==> src/rtl/calc_pkg.sv <==
// Shared encodings for the smallCALC sequencing controller: FSM states, ALU ops,
// write-mux selects, register addresses and the per-state DP control word.
package calc_pkg;

  typedef enum logic [2:0] {
    IDLE   = 3'd0,
    LOAD_A = 3'd1,
    LOAD_B = 3'd2,
    EXEC   = 3'd3,
    DONE   = 3'd4
  } state_e;

  localparam logic [1:0] OP_ADD = 2'b00;
  localparam logic [1:0] OP_SUB = 2'b01;
  localparam logic [1:0] OP_AND = 2'b10;
  localparam logic [1:0] OP_XOR = 2'b11;

  localparam logic [1:0] S1_ALU    = 2'b00;
  localparam logic [1:0] S1_UNUSED = 2'b01;
  localparam logic [1:0] S1_IN2    = 2'b10;
  localparam logic [1:0] S1_IN1    = 2'b11;

  localparam logic [1:0] R_A   = 2'b00;
  localparam logic [1:0] R_B   = 2'b01;
  localparam logic [1:0] R_RES = 2'b10;

  typedef struct packed {
    logic [1:0] s1;
    logic [1:0] wa;
    logic       we;
    logic [1:0] raa;
    logic       rea;
    logic [1:0] rab;
    logic       reb;
    logic [1:0] c;
    logic       s2;
    logic       busy;
    logic       done;
  } ctrl_t;

  localparam ctrl_t CTRL_IDLE = 16'h0000;

  // Full DP control word for a given state; the ALU code is forced to ADD in IDLE.
  function automatic ctrl_t decode_ctrl(input state_e st, input logic [1:0] op_v);
    ctrl_t w;
    w = CTRL_IDLE;
    case (st)
      IDLE: begin
        w = CTRL_IDLE;
      end
      LOAD_A: begin
        w.s1   = S1_IN1;
        w.wa   = R_A;
        w.we   = 1'b1;
        w.c    = op_v;
        w.busy = 1'b1;
      end
      LOAD_B: begin
        w.s1   = S1_IN2;
        w.wa   = R_B;
        w.we   = 1'b1;
        w.c    = op_v;
        w.busy = 1'b1;
      end
      EXEC: begin
        w.s1   = S1_ALU;
        w.wa   = R_RES;
        w.we   = 1'b1;
        w.raa  = R_A;
        w.rea  = 1'b1;
        w.rab  = R_B;
        w.reb  = 1'b1;
        w.c    = op_v;
        w.busy = 1'b1;
      end
      DONE: begin
        w.s1   = S1_UNUSED;
        w.wa   = R_RES;
        w.raa  = R_A;
        w.rea  = 1'b1;
        w.rab  = R_B;
        w.reb  = 1'b1;
        w.c    = op_v;
        w.s2   = 1'b1;
        w.busy = 1'b1;
        w.done = 1'b1;
      end
      default: begin
        w = CTRL_IDLE;
      end
    endcase
    return w;
  endfunction

endpackage

==> src/rtl/calc_ctrl.sv <==
// Sequencing controller for the smallCALC datapath: one go pulse runs
// load R0, load R1, execute into R2, present result; counts completed operations.
module calc_ctrl
  import calc_pkg::*;
#(
  parameter int CNT_W = 4
) (
  input  logic             clk,
  input  logic             rst_n,
  input  logic             go,
  input  logic [1:0]       op,
  output logic [1:0]       s1,
  output logic [1:0]       wa,
  output logic             we,
  output logic [1:0]       raa,
  output logic             rea,
  output logic [1:0]       rab,
  output logic             reb,
  output logic [1:0]       c,
  output logic             s2,
  output logic             busy,
  output logic             done,
  output logic [CNT_W-1:0] op_count
);

  state_e           state_q, state_d;
  logic [1:0]       op_q, op_d;
  logic [CNT_W-1:0] cnt_q, cnt_d;
  ctrl_t            ctrl_q, ctrl_d;

  // Next state, op latch and completion counter; control word is pre-decoded
  // from the next state so the outputs come straight from flops.
  always_comb begin
    state_d = state_q;
    op_d    = op_q;
    cnt_d   = cnt_q;
    case (state_q)
      IDLE: begin
        if (go) begin
          state_d = LOAD_A;
          op_d    = op;
        end else begin
          state_d = IDLE;
        end
      end
      LOAD_A:  state_d = LOAD_B;
      LOAD_B:  state_d = EXEC;
      EXEC:    state_d = DONE;
      DONE: begin
        state_d = IDLE;
        cnt_d   = cnt_q + CNT_W'(1'b1);
      end
      default: state_d = IDLE;
    endcase
    ctrl_d = decode_ctrl(state_d, op_d);
  end

  // State, op latch, counter and registered control word.
  always_ff @(posedge clk) begin
    if (!rst_n) begin
      state_q <= IDLE;
      op_q    <= OP_ADD;
      cnt_q   <= {CNT_W{1'b0}};
      ctrl_q  <= CTRL_IDLE;
    end else begin
      state_q <= state_d;
      op_q    <= op_d;
      cnt_q   <= cnt_d;
      ctrl_q  <= ctrl_d;
    end
  end

  assign s1       = ctrl_q.s1;
  assign wa       = ctrl_q.wa;
  assign we       = ctrl_q.we;
  assign raa      = ctrl_q.raa;
  assign rea      = ctrl_q.rea;
  assign rab      = ctrl_q.rab;
  assign reb      = ctrl_q.reb;
  assign c        = ctrl_q.c;
  assign s2       = ctrl_q.s2;
  assign busy     = ctrl_q.busy;
  assign done     = ctrl_q.done;
  assign op_count = cnt_q;

endmodule

==> config.mk <==
export PLATFORM = asap7
export DESIGN_NAME = calc_ctrl
export DESIGN_NICKNAME = d
export VERILOG_FILES = /design/src/rtl/calc_pkg.sv /design/src/rtl/calc_ctrl.sv
export SDC_FILE = /design/constraint.sdc
export NUM_CORES = 1
export LEC_CHECK = 0
export BUFFER_PORTS_ARGS = -buffer_cell BUFx2_ASAP7_75t_R
export CORE_ASPECT_RATIO = 0.9
export CORE_MARGIN = 1
export CORE_UTILIZATION = 54
export CORNER = BC
export DETAILED_ROUTE_END_ITERATION = 8
export PLACE_DENSITY_LB_ADDON = 0.1
export SKIP_LAST_GASP = 1
export SLEW_MARGIN = 20
export SYNTH_ARGS = -nofsm -noshare
export SYNTH_HDL_FRONTEND = slang
export SYNTH_SLANG_ARGS = --single-unit
==> constraint.sdc <==
# times in ps, capacitances in fF
create_clock -name clk -period 320 [get_ports clk]
set_input_delay 80 -clock clk [delete_from_list [all_inputs] [get_ports clk]]
set_output_delay 80 -clock clk [all_outputs]
set_load 2 [all_outputs]
==> results of run 1 <==
[state kept, by name, summed over array words and instances, names as in the netlist]
name / cells
busy: 1
c: 2
op_count: 4
op_q: 2
rab: 1
s1: 2
state_q: 3
wa: 2
we: 1
[cell usage after synthesis, drive strengths merged]
cell	instances
DFFHQN	18
INV	17
AND2	8
BUF	8
NOR2	7
AO21	6
AND3	5
OA21	5
OA211	3
AND4	1
AND5	1
AO31	1
NAND2	1
OR2	1
OR3	1
OR5	1
TIELO	1
[power by group through the flow]
stage	registers, W	clock network, W	logic, W
detailed placement	0.0000987	0	0.0000285
global route	0.0000956	0.0000399	0.0000298
CTS	0.0000953	0.0000379	0.0000286
finish	0.0000954	0.0000370	0.0000283
global placement	0.0000986	0	0.0000282
floorplan	0.0000977	0	0.0000245
[layout by cell type (no fill, tap or decap), drive strengths merged]
cell type  instances
OA211              3
INV               17
BUF               24
AND5               1
AO31               1
OR2                1
AND4               1
OR5                1
NOR2               7
OA21               5
TIELO              3
DFFHQN            18
AND2               8
NAND2              1
AO21               6
AND3               5
OR3                1
[logic make-up (layout without fill, tap and decap cells)]
kind of cell,count (synthesis),after routing,share of synthesized area [%]
simple gates,26,26,23.90
buf+inv,25,41,13.15
flops,18,18,47.81
compound gates,15,15,14.74
other cells,1,3,0.3984
[stage by stage]
step / area (um^2) / util [%] / cells
6_report: 12.99 / 68.28 / 133
2_1_floorplan: 11.07 / - / 87
4_1_cts: 12.99 / 68.28 / 133
3_5_place_dp: 12.77 / 67.13 / 130
5_1_grt: 12.99 / 68.28 / 133
3_3_place_gp: 12.77 / 67.13 / 130
[final cells by class]
class | count | area (um^2) | share of cell area (%)
tap | 30 | 0.8748 | 6.734
multi-input combinational | 41 | 4.243 | 32.66
tie | 3 | 0.1312 | 1.010
inverter | 17 | 0.7436 | 5.724
timing repair buffer | 21 | 1.531 | 11.78
sequential | 18 | 5.249 | 40.40
clock buffer | 3 | 0.2187 | 1.683
[routing by layer]
layer	routed length, um	part of all wire (%)
M2	64	41
M3	62	40
M4	21	13
M5	8	5.1
M6	0	0
M7	0	0
[how the worst min path moves through the flow]
stage / endpoint / cells past startpoint
after floorplan: op_q[0] / 2
final: op_q[0] / 2
after global placement: op_q[0] / 2
after CTS: op_q[0] / 2
after global routing: op_q[1] / 2
after detailed placement: op_q[0] / 2
[worst max-delay path: cells and delay by family, from the launching register on]
kind     cells  cell delay [ps]
flops        1               51
buf+inv      2               34
==> flow_metrics.env, run 1 <==
export IMPL_power_switching_w=0.00004214
export IMPL_hpwl_um=125.4
export IMPL_worstPathRequired_ps=240
export IMPL_power_density_nw_per_um2=12360
export IMPL_cts_buffers_inserted=3
export IMPL_wl_per_cell_um=1.173
export IMPL_syn_area_per_cell_um2=0.1292
export IMPL_clock_path_buffers=2
export IMPL_drive_above_1_share_pct=42.72
export IMPL_clk_latency_ps=32
export IMPL_power_frac_comb_pct=17.6
export IMPL_vias=716
export IMPL_drt_initial_drc_count=14
export IMPL_cts_max_level=1
export IMPL_cp_cell_sequence="INVx1, BUFx2"
export IMPL_holdWs_ps=53.88
export IMPL_overflow=0
export IMPL_dieWidth_um=6.752
export IMPL_gr_usage_all_layers_pct=4.969
export IMPL_finalPower_w=0.0001606
export IMPL_syn_inst=85
export IMPL_m4_usage_pct=2.887
export IMPL_leakagePower_nw=7.941
export IMPL_die_h_um=6.277
export IMPL_grt_max_degree=11
export IMPL_cts_repair_resize_count=0
export IMPL_critPathLaunch="state_q[2]"
export IMPL_nets=110
export IMPL_hold_path_startpoint="op_q[0]"
export IMPL_coreArea_um2=19.03
export IMPL_rows=15
export IMPL_cts_tree="built"
export IMPL_fin_setup_tns_ps=0
export IMPL_netlist_area_leader_share_pct=47.81
export IMPL_grt_pass1_wl_um=270
export IMPL_status="completed"
export IMPL_hold_viol_final=0
export IMPL_synth_area_leaders="DFFHQNx1, INVx1, NOR2x1"
export IMPL_grt_busiest_layer="M2"
export IMPL_seqPwrFrac_pct=59.4
export IMPL_post_cts_setup_buffers=0
export IMPL_yosysTopAreaCell="DFFHQNx1"
export IMPL_swShare_pct=26.24
export IMPL_hold_buffers=0
export IMPL_place_gp_congestion=0.4875
export IMPL_dr_pass1_iters=2
export IMPL_fin_crit_sh_pct=61.75
export IMPL_io_buffers=21
export IMPL_ios=25
export IMPL_areaGrowthSynthToFinish_pct=18.32
export IMPL_critPathMaxStageDelay_ps=51
export IMPL_drv_slew=0
export IMPL_yosysSeqAreaShare_pct=47.81
export IMPL_worstReg2RegStart="state_q[0]"
export IMPL_final_setup_viol_count=0
export IMPL_intPower_w=0.0001185
export IMPL_pre_cts_slack_ps=140.5
export IMPL_peakVddDrop_v=0.004309
export IMPL_timing_critical_path_to="s2"
export IMPL_holdCritPathClass="flip-flop to flip-flop"
export IMPL_r2r_cells=3
export IMPL_vias_per_cell=5.383
export IMPL_dieArea_um2=42.38
export IMPL_root_buffer="BUFx2"
export IMPL_syn_area_um2=10.98
export IMPL_setup_ws_ps=122.4
export IMPL_grtUsagem3_pct=8.108
export IMPL_ys_seq_elements=18
export IMPL_pwr_share_clk_pct=23.0
export IMPL_maxSlewHeadroom_pct=85.13
export IMPL_rsz0062_at_grt="false"
export IMPL_grt_use_m2_pct=11.22
export IMPL_r2r_slack_ps=181
export IMPL_cp_slowest_cell="DFFHQNx1"
export IMPL_fin_worst_skew_ps=1.925
export IMPL_grt_pass1_vias=667
export IMPL_max_freq_ghz=5.061
export IMPL_start_util_pct=57.70
export IMPL_yosysWarnings=1
export IMPL_min_period_ps=197.6
export IMPL_crit_type="flip-flop to primary output"
export IMPL_clock_sinks=18
export IMPL_clk_pin_slew_worst_paths_ps=21
export IMPL_fillers=110
export IMPL_cp_max_fo=5
export IMPL_crit_arrival_ps=118
export IMPL_worstReg2RegEnd="op_q[1]"
export IMPL_synth_distinct_cells=22
export IMPL_cp_start_kind="flip-flop"
export IMPL_drc=0
export IMPL_tightest_slew_ps=47.57
export IMPL_drv_cap=0
export IMPL_routed_wl_um=156
export IMPL_n_antenna_cell=0
export IMPL_ant_nets=0
export IMPL_end_kind="primary output"
Power figures use the tool's default switching activity.
==> run 2, diff against run 1 <==
--- a/config.mk
+++ b/config.mk
@@ -8,7 +8,7 @@
 export BUFFER_PORTS_ARGS = -buffer_cell BUFx2_ASAP7_75t_R
 export CORE_ASPECT_RATIO = 0.9
 export CORE_MARGIN = 1
-export CORE_UTILIZATION = 54
+export CORE_UTILIZATION = 50
 export CORNER = BC
 export DETAILED_ROUTE_END_ITERATION = 8
 export PLACE_DENSITY_LB_ADDON = 0.1
==> constraint.sdc (replaced) <==
# times in ps, capacitances in fF
create_clock -name clk -period 190 [get_ports clk]
set_input_delay 47.5 -clock clk [delete_from_list [all_inputs] [get_ports clk]]
set_output_delay 47.5 -clock clk [all_outputs]
set_load 2 [all_outputs]
==> run 2 against run 1 <==
- hold slack worse by 21 ps
- critical path depth unchanged
- clock-buffer cell count stayed put
- cell count is 1.5% higher
- clock power rose by 69%
- total power grew 68%
- combinational power up 68%
- sequential power rose by 69%
- critical path type unchanged
- largest cell class unchanged
==> flow_metrics.env, run 2 (same netlist as run 1, synthesis figures left out) <==
export IMPL_cts_tree="built"
export IMPL_hpwl_um=125.4
export IMPL_hold_path_startpoint="rst_n"
export IMPL_power_density_nw_per_um2=20740
export IMPL_gr_usage_all_layers_pct=4.833
export IMPL_io_buffers=21
export IMPL_status="completed"
export IMPL_wl_per_cell_um=1.178
export IMPL_max_freq_ghz=5.992
export IMPL_min_period_ps=166.9
export IMPL_start_util_pct=52.29
export IMPL_overflow=0
export IMPL_leakagePower_nw=7.941
export IMPL_coreArea_um2=21.00
export IMPL_clk_pin_slew_worst_paths_ps=21
export IMPL_wl_m4_um=14
export IMPL_clock_sinks=18
export IMPL_mostFrequentLayoutCells="BUFx2, DFFHQNx1, INVx1"
export IMPL_place_gp_congestion=0.4825
export IMPL_tightest_slew_ps=46.21
export IMPL_cp_start_kind="flip-flop"
export IMPL_drv_cap=0
export IMPL_grt_pass1_vias=645
export IMPL_multi_input_area_um2=4.243
export IMPL_layout_cells_most_common="BUFx2"
export IMPL_fin_setup_tns_ps=0
export IMPL_clk_latency_ps=32
export IMPL_pwr_share_clk_pct=23.1
export IMPL_hold_buffers=0
export IMPL_crit_type="flip-flop to primary output"
export IMPL_areaGrowthSynthToFinish_pct=18.86
export IMPL_n_antenna_cell=0
export IMPL_fin_crit_sh_pct=87.84
export IMPL_final_setup_viol_count=0
export IMPL_cts_repair_resize_count=0
export IMPL_die_h_um=6.445
export IMPL_swShare_pct=26.26
export IMPL_grt_pass1_wl_um=278
export IMPL_largest_reg_flops=4
export IMPL_critPathLaunch="state_q[2]"
export IMPL_rows=16
export IMPL_hold_viol_final=0
export IMPL_routed_top_layer="M5"
export IMPL_ios=25
export IMPL_drt_initial_drc_count=14
export IMPL_cts_max_level=1
export IMPL_finalPower_w=0.0002706
export IMPL_grt_max_degree=11
export IMPL_drv_slew=0
export IMPL_wl_m2_um=70
export IMPL_root_buffer="BUFx2"
export IMPL_crit_arrival_ps=119
export IMPL_cp_max_fo=5
export IMPL_rsz0062_at_grt="false"
export IMPL_drive_above_1_share_pct=42.72
export IMPL_power_switching_w=0.00007107
export IMPL_ant_nets=0
export IMPL_maxSlewHeadroom_pct=85.56
export IMPL_dieArea_um2=44.72
export IMPL_vias=678
export IMPL_cts_buffers_inserted=3
export IMPL_clock_path_buffers=2
export IMPL_routed_wl_um=159
export IMPL_vias_per_cell=5.022
export IMPL_drc=0
export IMPL_post_cts_setup_buffers=0
export IMPL_power_frac_comb_pct=17.5
export IMPL_intPower_w=0.0001995
export IMPL_fillers=121
export IMPL_peakVddDrop_v=0.006580
export IMPL_end_kind="primary output"
export IMPL_wl_m3_um=62
export IMPL_worstPathRequired_ps=143
export IMPL_holdWs_ps=33.05
export IMPL_fin_worst_skew_ps=2.080
export IMPL_seqPwrFrac_pct=59.4
export IMPL_nets=110
export IMPL_seq_area_um2=5.249
export IMPL_worstReg2RegStart="state_q[0]"
export IMPL_dr_pass1_iters=2
export IMPL_holdCritPathClass="input pin to flip-flop"
export IMPL_dieWidth_um=6.939
## run 2: cell counts in the layout (fill, tap and decap cells not counted)
Identical to the previous run, type by type.
## run 2: worst max-delay path: stages (launching register included)
cell	delay, ps
DFFHQNx1	51
INVx1	17
BUFx2	19
## run 2: power groups by stage
stage	Clock, W	Combinational, W	Sequential [W]
3_5_place_dp	0	0.0000478	0.000166
2_1_floorplan	0	0.0000412	0.000164
6_report	0.0000625	0.0000475	0.000161
5_1_grt	0.0000684	0.0000498	0.000161
4_1_cts	0.0000637	0.0000479	0.000161
3_3_place_gp	0	0.0000477	0.000166
## run 2: stage by stage
| stage | util (%) | instances | setup slack, ps | instance area (um^2) |
|---|---|---|---|---|
| floorplan | - | 87 | 56.22 | 11.07 |
| global placement | 61.11 | 132 | 44.12 | 12.83 |
| finish | 62.15 | 135 | 23.11 | 13.05 |
| detailed placement | 61.11 | 132 | 42.81 | 12.83 |
| CTS | 62.15 | 135 | 22.18 | 13.05 |
| global route | 62.15 | 135 | 17.13 | 13.05 |
## run 2: metal layers
layer / global-route usage, % / vias up
M1: - / 295
M2: 11.49 / 326
M3: 7.255 / 41
M4: 2.110 / 16
M5: 3.346 / 0
M6: 0 / 0
M7: 0 / -
## run 2: final cells by class
class,instances,share of cell area (%)
sequential,18,40.22
multi-input combinational,41,32.51
timing repair buffer,21,11.73
tap,32,7.151
inverter,17,5.698
clock buffer,3,1.676
tie,3,1.006
## run 2: final timing paths
check             depth (start not counted)  slack [ps]     endpoint
hold / removal                            2          33  op_count[1]
setup / recovery                          2          23         done
setup reg to reg                          3          52      op_q[0]
hold reg to reg                           2          54      op_q[1]
==> run 3, diff against run 2 <==
--- a/config.mk
+++ b/config.mk
@@ -8,8 +8,9 @@
 export BUFFER_PORTS_ARGS = -buffer_cell BUFx2_ASAP7_75t_R
 export CORE_ASPECT_RATIO = 0.9
 export CORE_MARGIN = 1
-export CORE_UTILIZATION = 50
+export CORE_UTILIZATION = 53
 export CORNER = BC
+export CTS_BUF_LIST = BUFx8_ASAP7_75t_R
 export DETAILED_ROUTE_END_ITERATION = 8
 export PLACE_DENSITY_LB_ADDON = 0.1
 export SKIP_LAST_GASP = 1
==> run 3 against run 2 <==
- combinational power about the same
- routed wire length up 4.4%
- first-iteration DRC count up 140%
- non-clock buffer count unchanged
- largest power group unchanged
- clock power up 130%
- via count up 2.9%
- flip-flop and latch count unchanged
- largest cell class unchanged
- clock-buffer cell count up 1
- critical path type unchanged
- total power up 30%
- sequential share of layout area down 1.3 points
- utilization up 7.8 points
- cell count down 0.74%
==> flow_metrics.env, run 3 (same netlist as run 1, synthesis figures left out) <==
export IMPL_status="completed"
export IMPL_drv_cap=0
export IMPL_grt_pass1_wl_um=260
export IMPL_min_period_ps=164.8
export IMPL_root_buffer="BUFx8"
export IMPL_io_buffers=21
export IMPL_largest_reg_flops=4
export IMPL_peakVddDrop_v=0.008913
export IMPL_fillers=115
export IMPL_ant_nets=0
export IMPL_vias_per_cell=5.209
export IMPL_wl_m2_um=63
export IMPL_hold_viol_final=0
export IMPL_dp_cells=130
export IMPL_dieArea_um2=42.94
export IMPL_end_kind="primary output"
export IMPL_multi_input_area_um2=4.243
export IMPL_tightest_slew_ps=46.89
export IMPL_clock_path_buffers=2
export IMPL_fin_setup_tns_ps=0
export IMPL_hpwl_um=126.9
export IMPL_place_gp_congestion=0.4873
export IMPL_cts_max_level=1
export IMPL_drt_initial_drc_count=34
export IMPL_final_setup_viol_count=0
export IMPL_stdcell_count=134
export IMPL_clock_sinks=18
export IMPL_overflow=0
export IMPL_final_util_pct=70.00
export IMPL_pre_cts_slack_ps=42.83
export IMPL_rsz0062_at_grt="false"
export IMPL_leakagePower_nw=8.420
export IMPL_mostFrequentLayoutCells="BUFx2, DFFHQNx1, INVx1"
export IMPL_clk_latency_ps=33
export IMPL_coreArea_um2=19.25
export IMPL_setup_ws_ps=25.17
export IMPL_layout_cells_most_common="BUFx2"
export IMPL_cp_max_fo=5
export IMPL_hold_buffers=0
export IMPL_grt_pass1_vias=644
export IMPL_cts_buffers_inserted=3
export IMPL_gr_usage_all_layers_pct=4.918
export IMPL_cts_repair_resize_count=0
export IMPL_crit_type="flip-flop to primary output"
export IMPL_areaGrowthSynthToFinish_pct=22.71
export IMPL_post_cts_setup_buffers=0
export IMPL_worstPathRequired_ps=143
export IMPL_drive_above_1_share_pct=43.27
export IMPL_n_antenna_cell=0
export IMPL_drv_slew=0
export IMPL_die_h_um=6.317
export IMPL_dr_pass1_iters=3
export IMPL_final_area_um2=13.47
export IMPL_fin_worst_skew_ps=1.046
export IMPL_routed_wl_um=166
export IMPL_cp_start_kind="flip-flop"
export IMPL_seq_area_um2=5.249
export IMPL_start_util_pct=57.05
export IMPL_wl_m4_um=22
export IMPL_grt_max_degree=11
export IMPL_r2r_slack_ps=54
export IMPL_max_freq_ghz=6.067
export IMPL_vias=698
export IMPL_dpl_cell_area_um2=12.77
export IMPL_wl_m3_um=71
export IMPL_clk_pin_slew_worst_paths_ps=11
export IMPL_crit_arrival_ps=117
export IMPL_power_density_nw_per_um2=26120
export IMPL_nets=110
export IMPL_holdCritPathClass="input pin to flip-flop"
export IMPL_wl_per_cell_um=1.239
export IMPL_maxSlewHeadroom_pct=85.35
export IMPL_ios=25
export IMPL_rows=15
export IMPL_dieWidth_um=6.797
export IMPL_cts_tree="built"
export IMPL_fin_crit_sh_pct=86.75
export IMPL_drc=0
run 3: changes by cell type in the layout (fill, tap and decap cells not counted):
cell and change:
BUFx2 -3, BUFx8 +4
run 3: layout make-up:
type                            count  share of cell area (%)
Timing Repair Buffer               21                   11.36
Sequential cell                    18                   38.96
Clock buffer                        4                   5.195
Tap cell                           30                   6.494
Multi-Input combinational cell     41                   31.49
Inverter                           17                   5.519
Tie cell                            3                  0.9740
run 3: stage by stage:
stage	hold slack [ps]	total power, W
floorplan	52.52	0.0002057
global placement	53.82	0.0002137
detailed placement	53.66	0.0002140
CTS	33.69	0.0003524
global route	33.13	0.0003586
finish	33.12	0.0003519
run 3: final timing paths:
kind              startpoint     endpoint  cells after the start
setup / recovery  state_q[2]           s2                      2
hold / removal         rst_n  op_count[1]                      2
setup reg to reg  state_q[0]      op_q[1]                      3
hold reg to reg      op_q[1]      op_q[1]                      2
run 3: worst max-delay path, stage by stage (launching register included):
cell and delay (ps):
DFFHQNx1 49, INVx1 16, BUFx2 18
run 3: power breakdown:
group / internal, W / switching, W
sequential: 0.000156 / 0.00000646
clock: 0.0000950 / 0.0000471
combinational: 0.0000238 / 0.0000240
total: 0.000274 / 0.0000775
run 3: routing by layer:
metal	part of all wire (%)	vias up	track usage [%]
M3	43	32	7.832
M4	13	14	3.505
M1	-	296	-
M2	38	356	10.08
M6	0	0	0
M5	5.4	0	3.401
M7	0	-	0
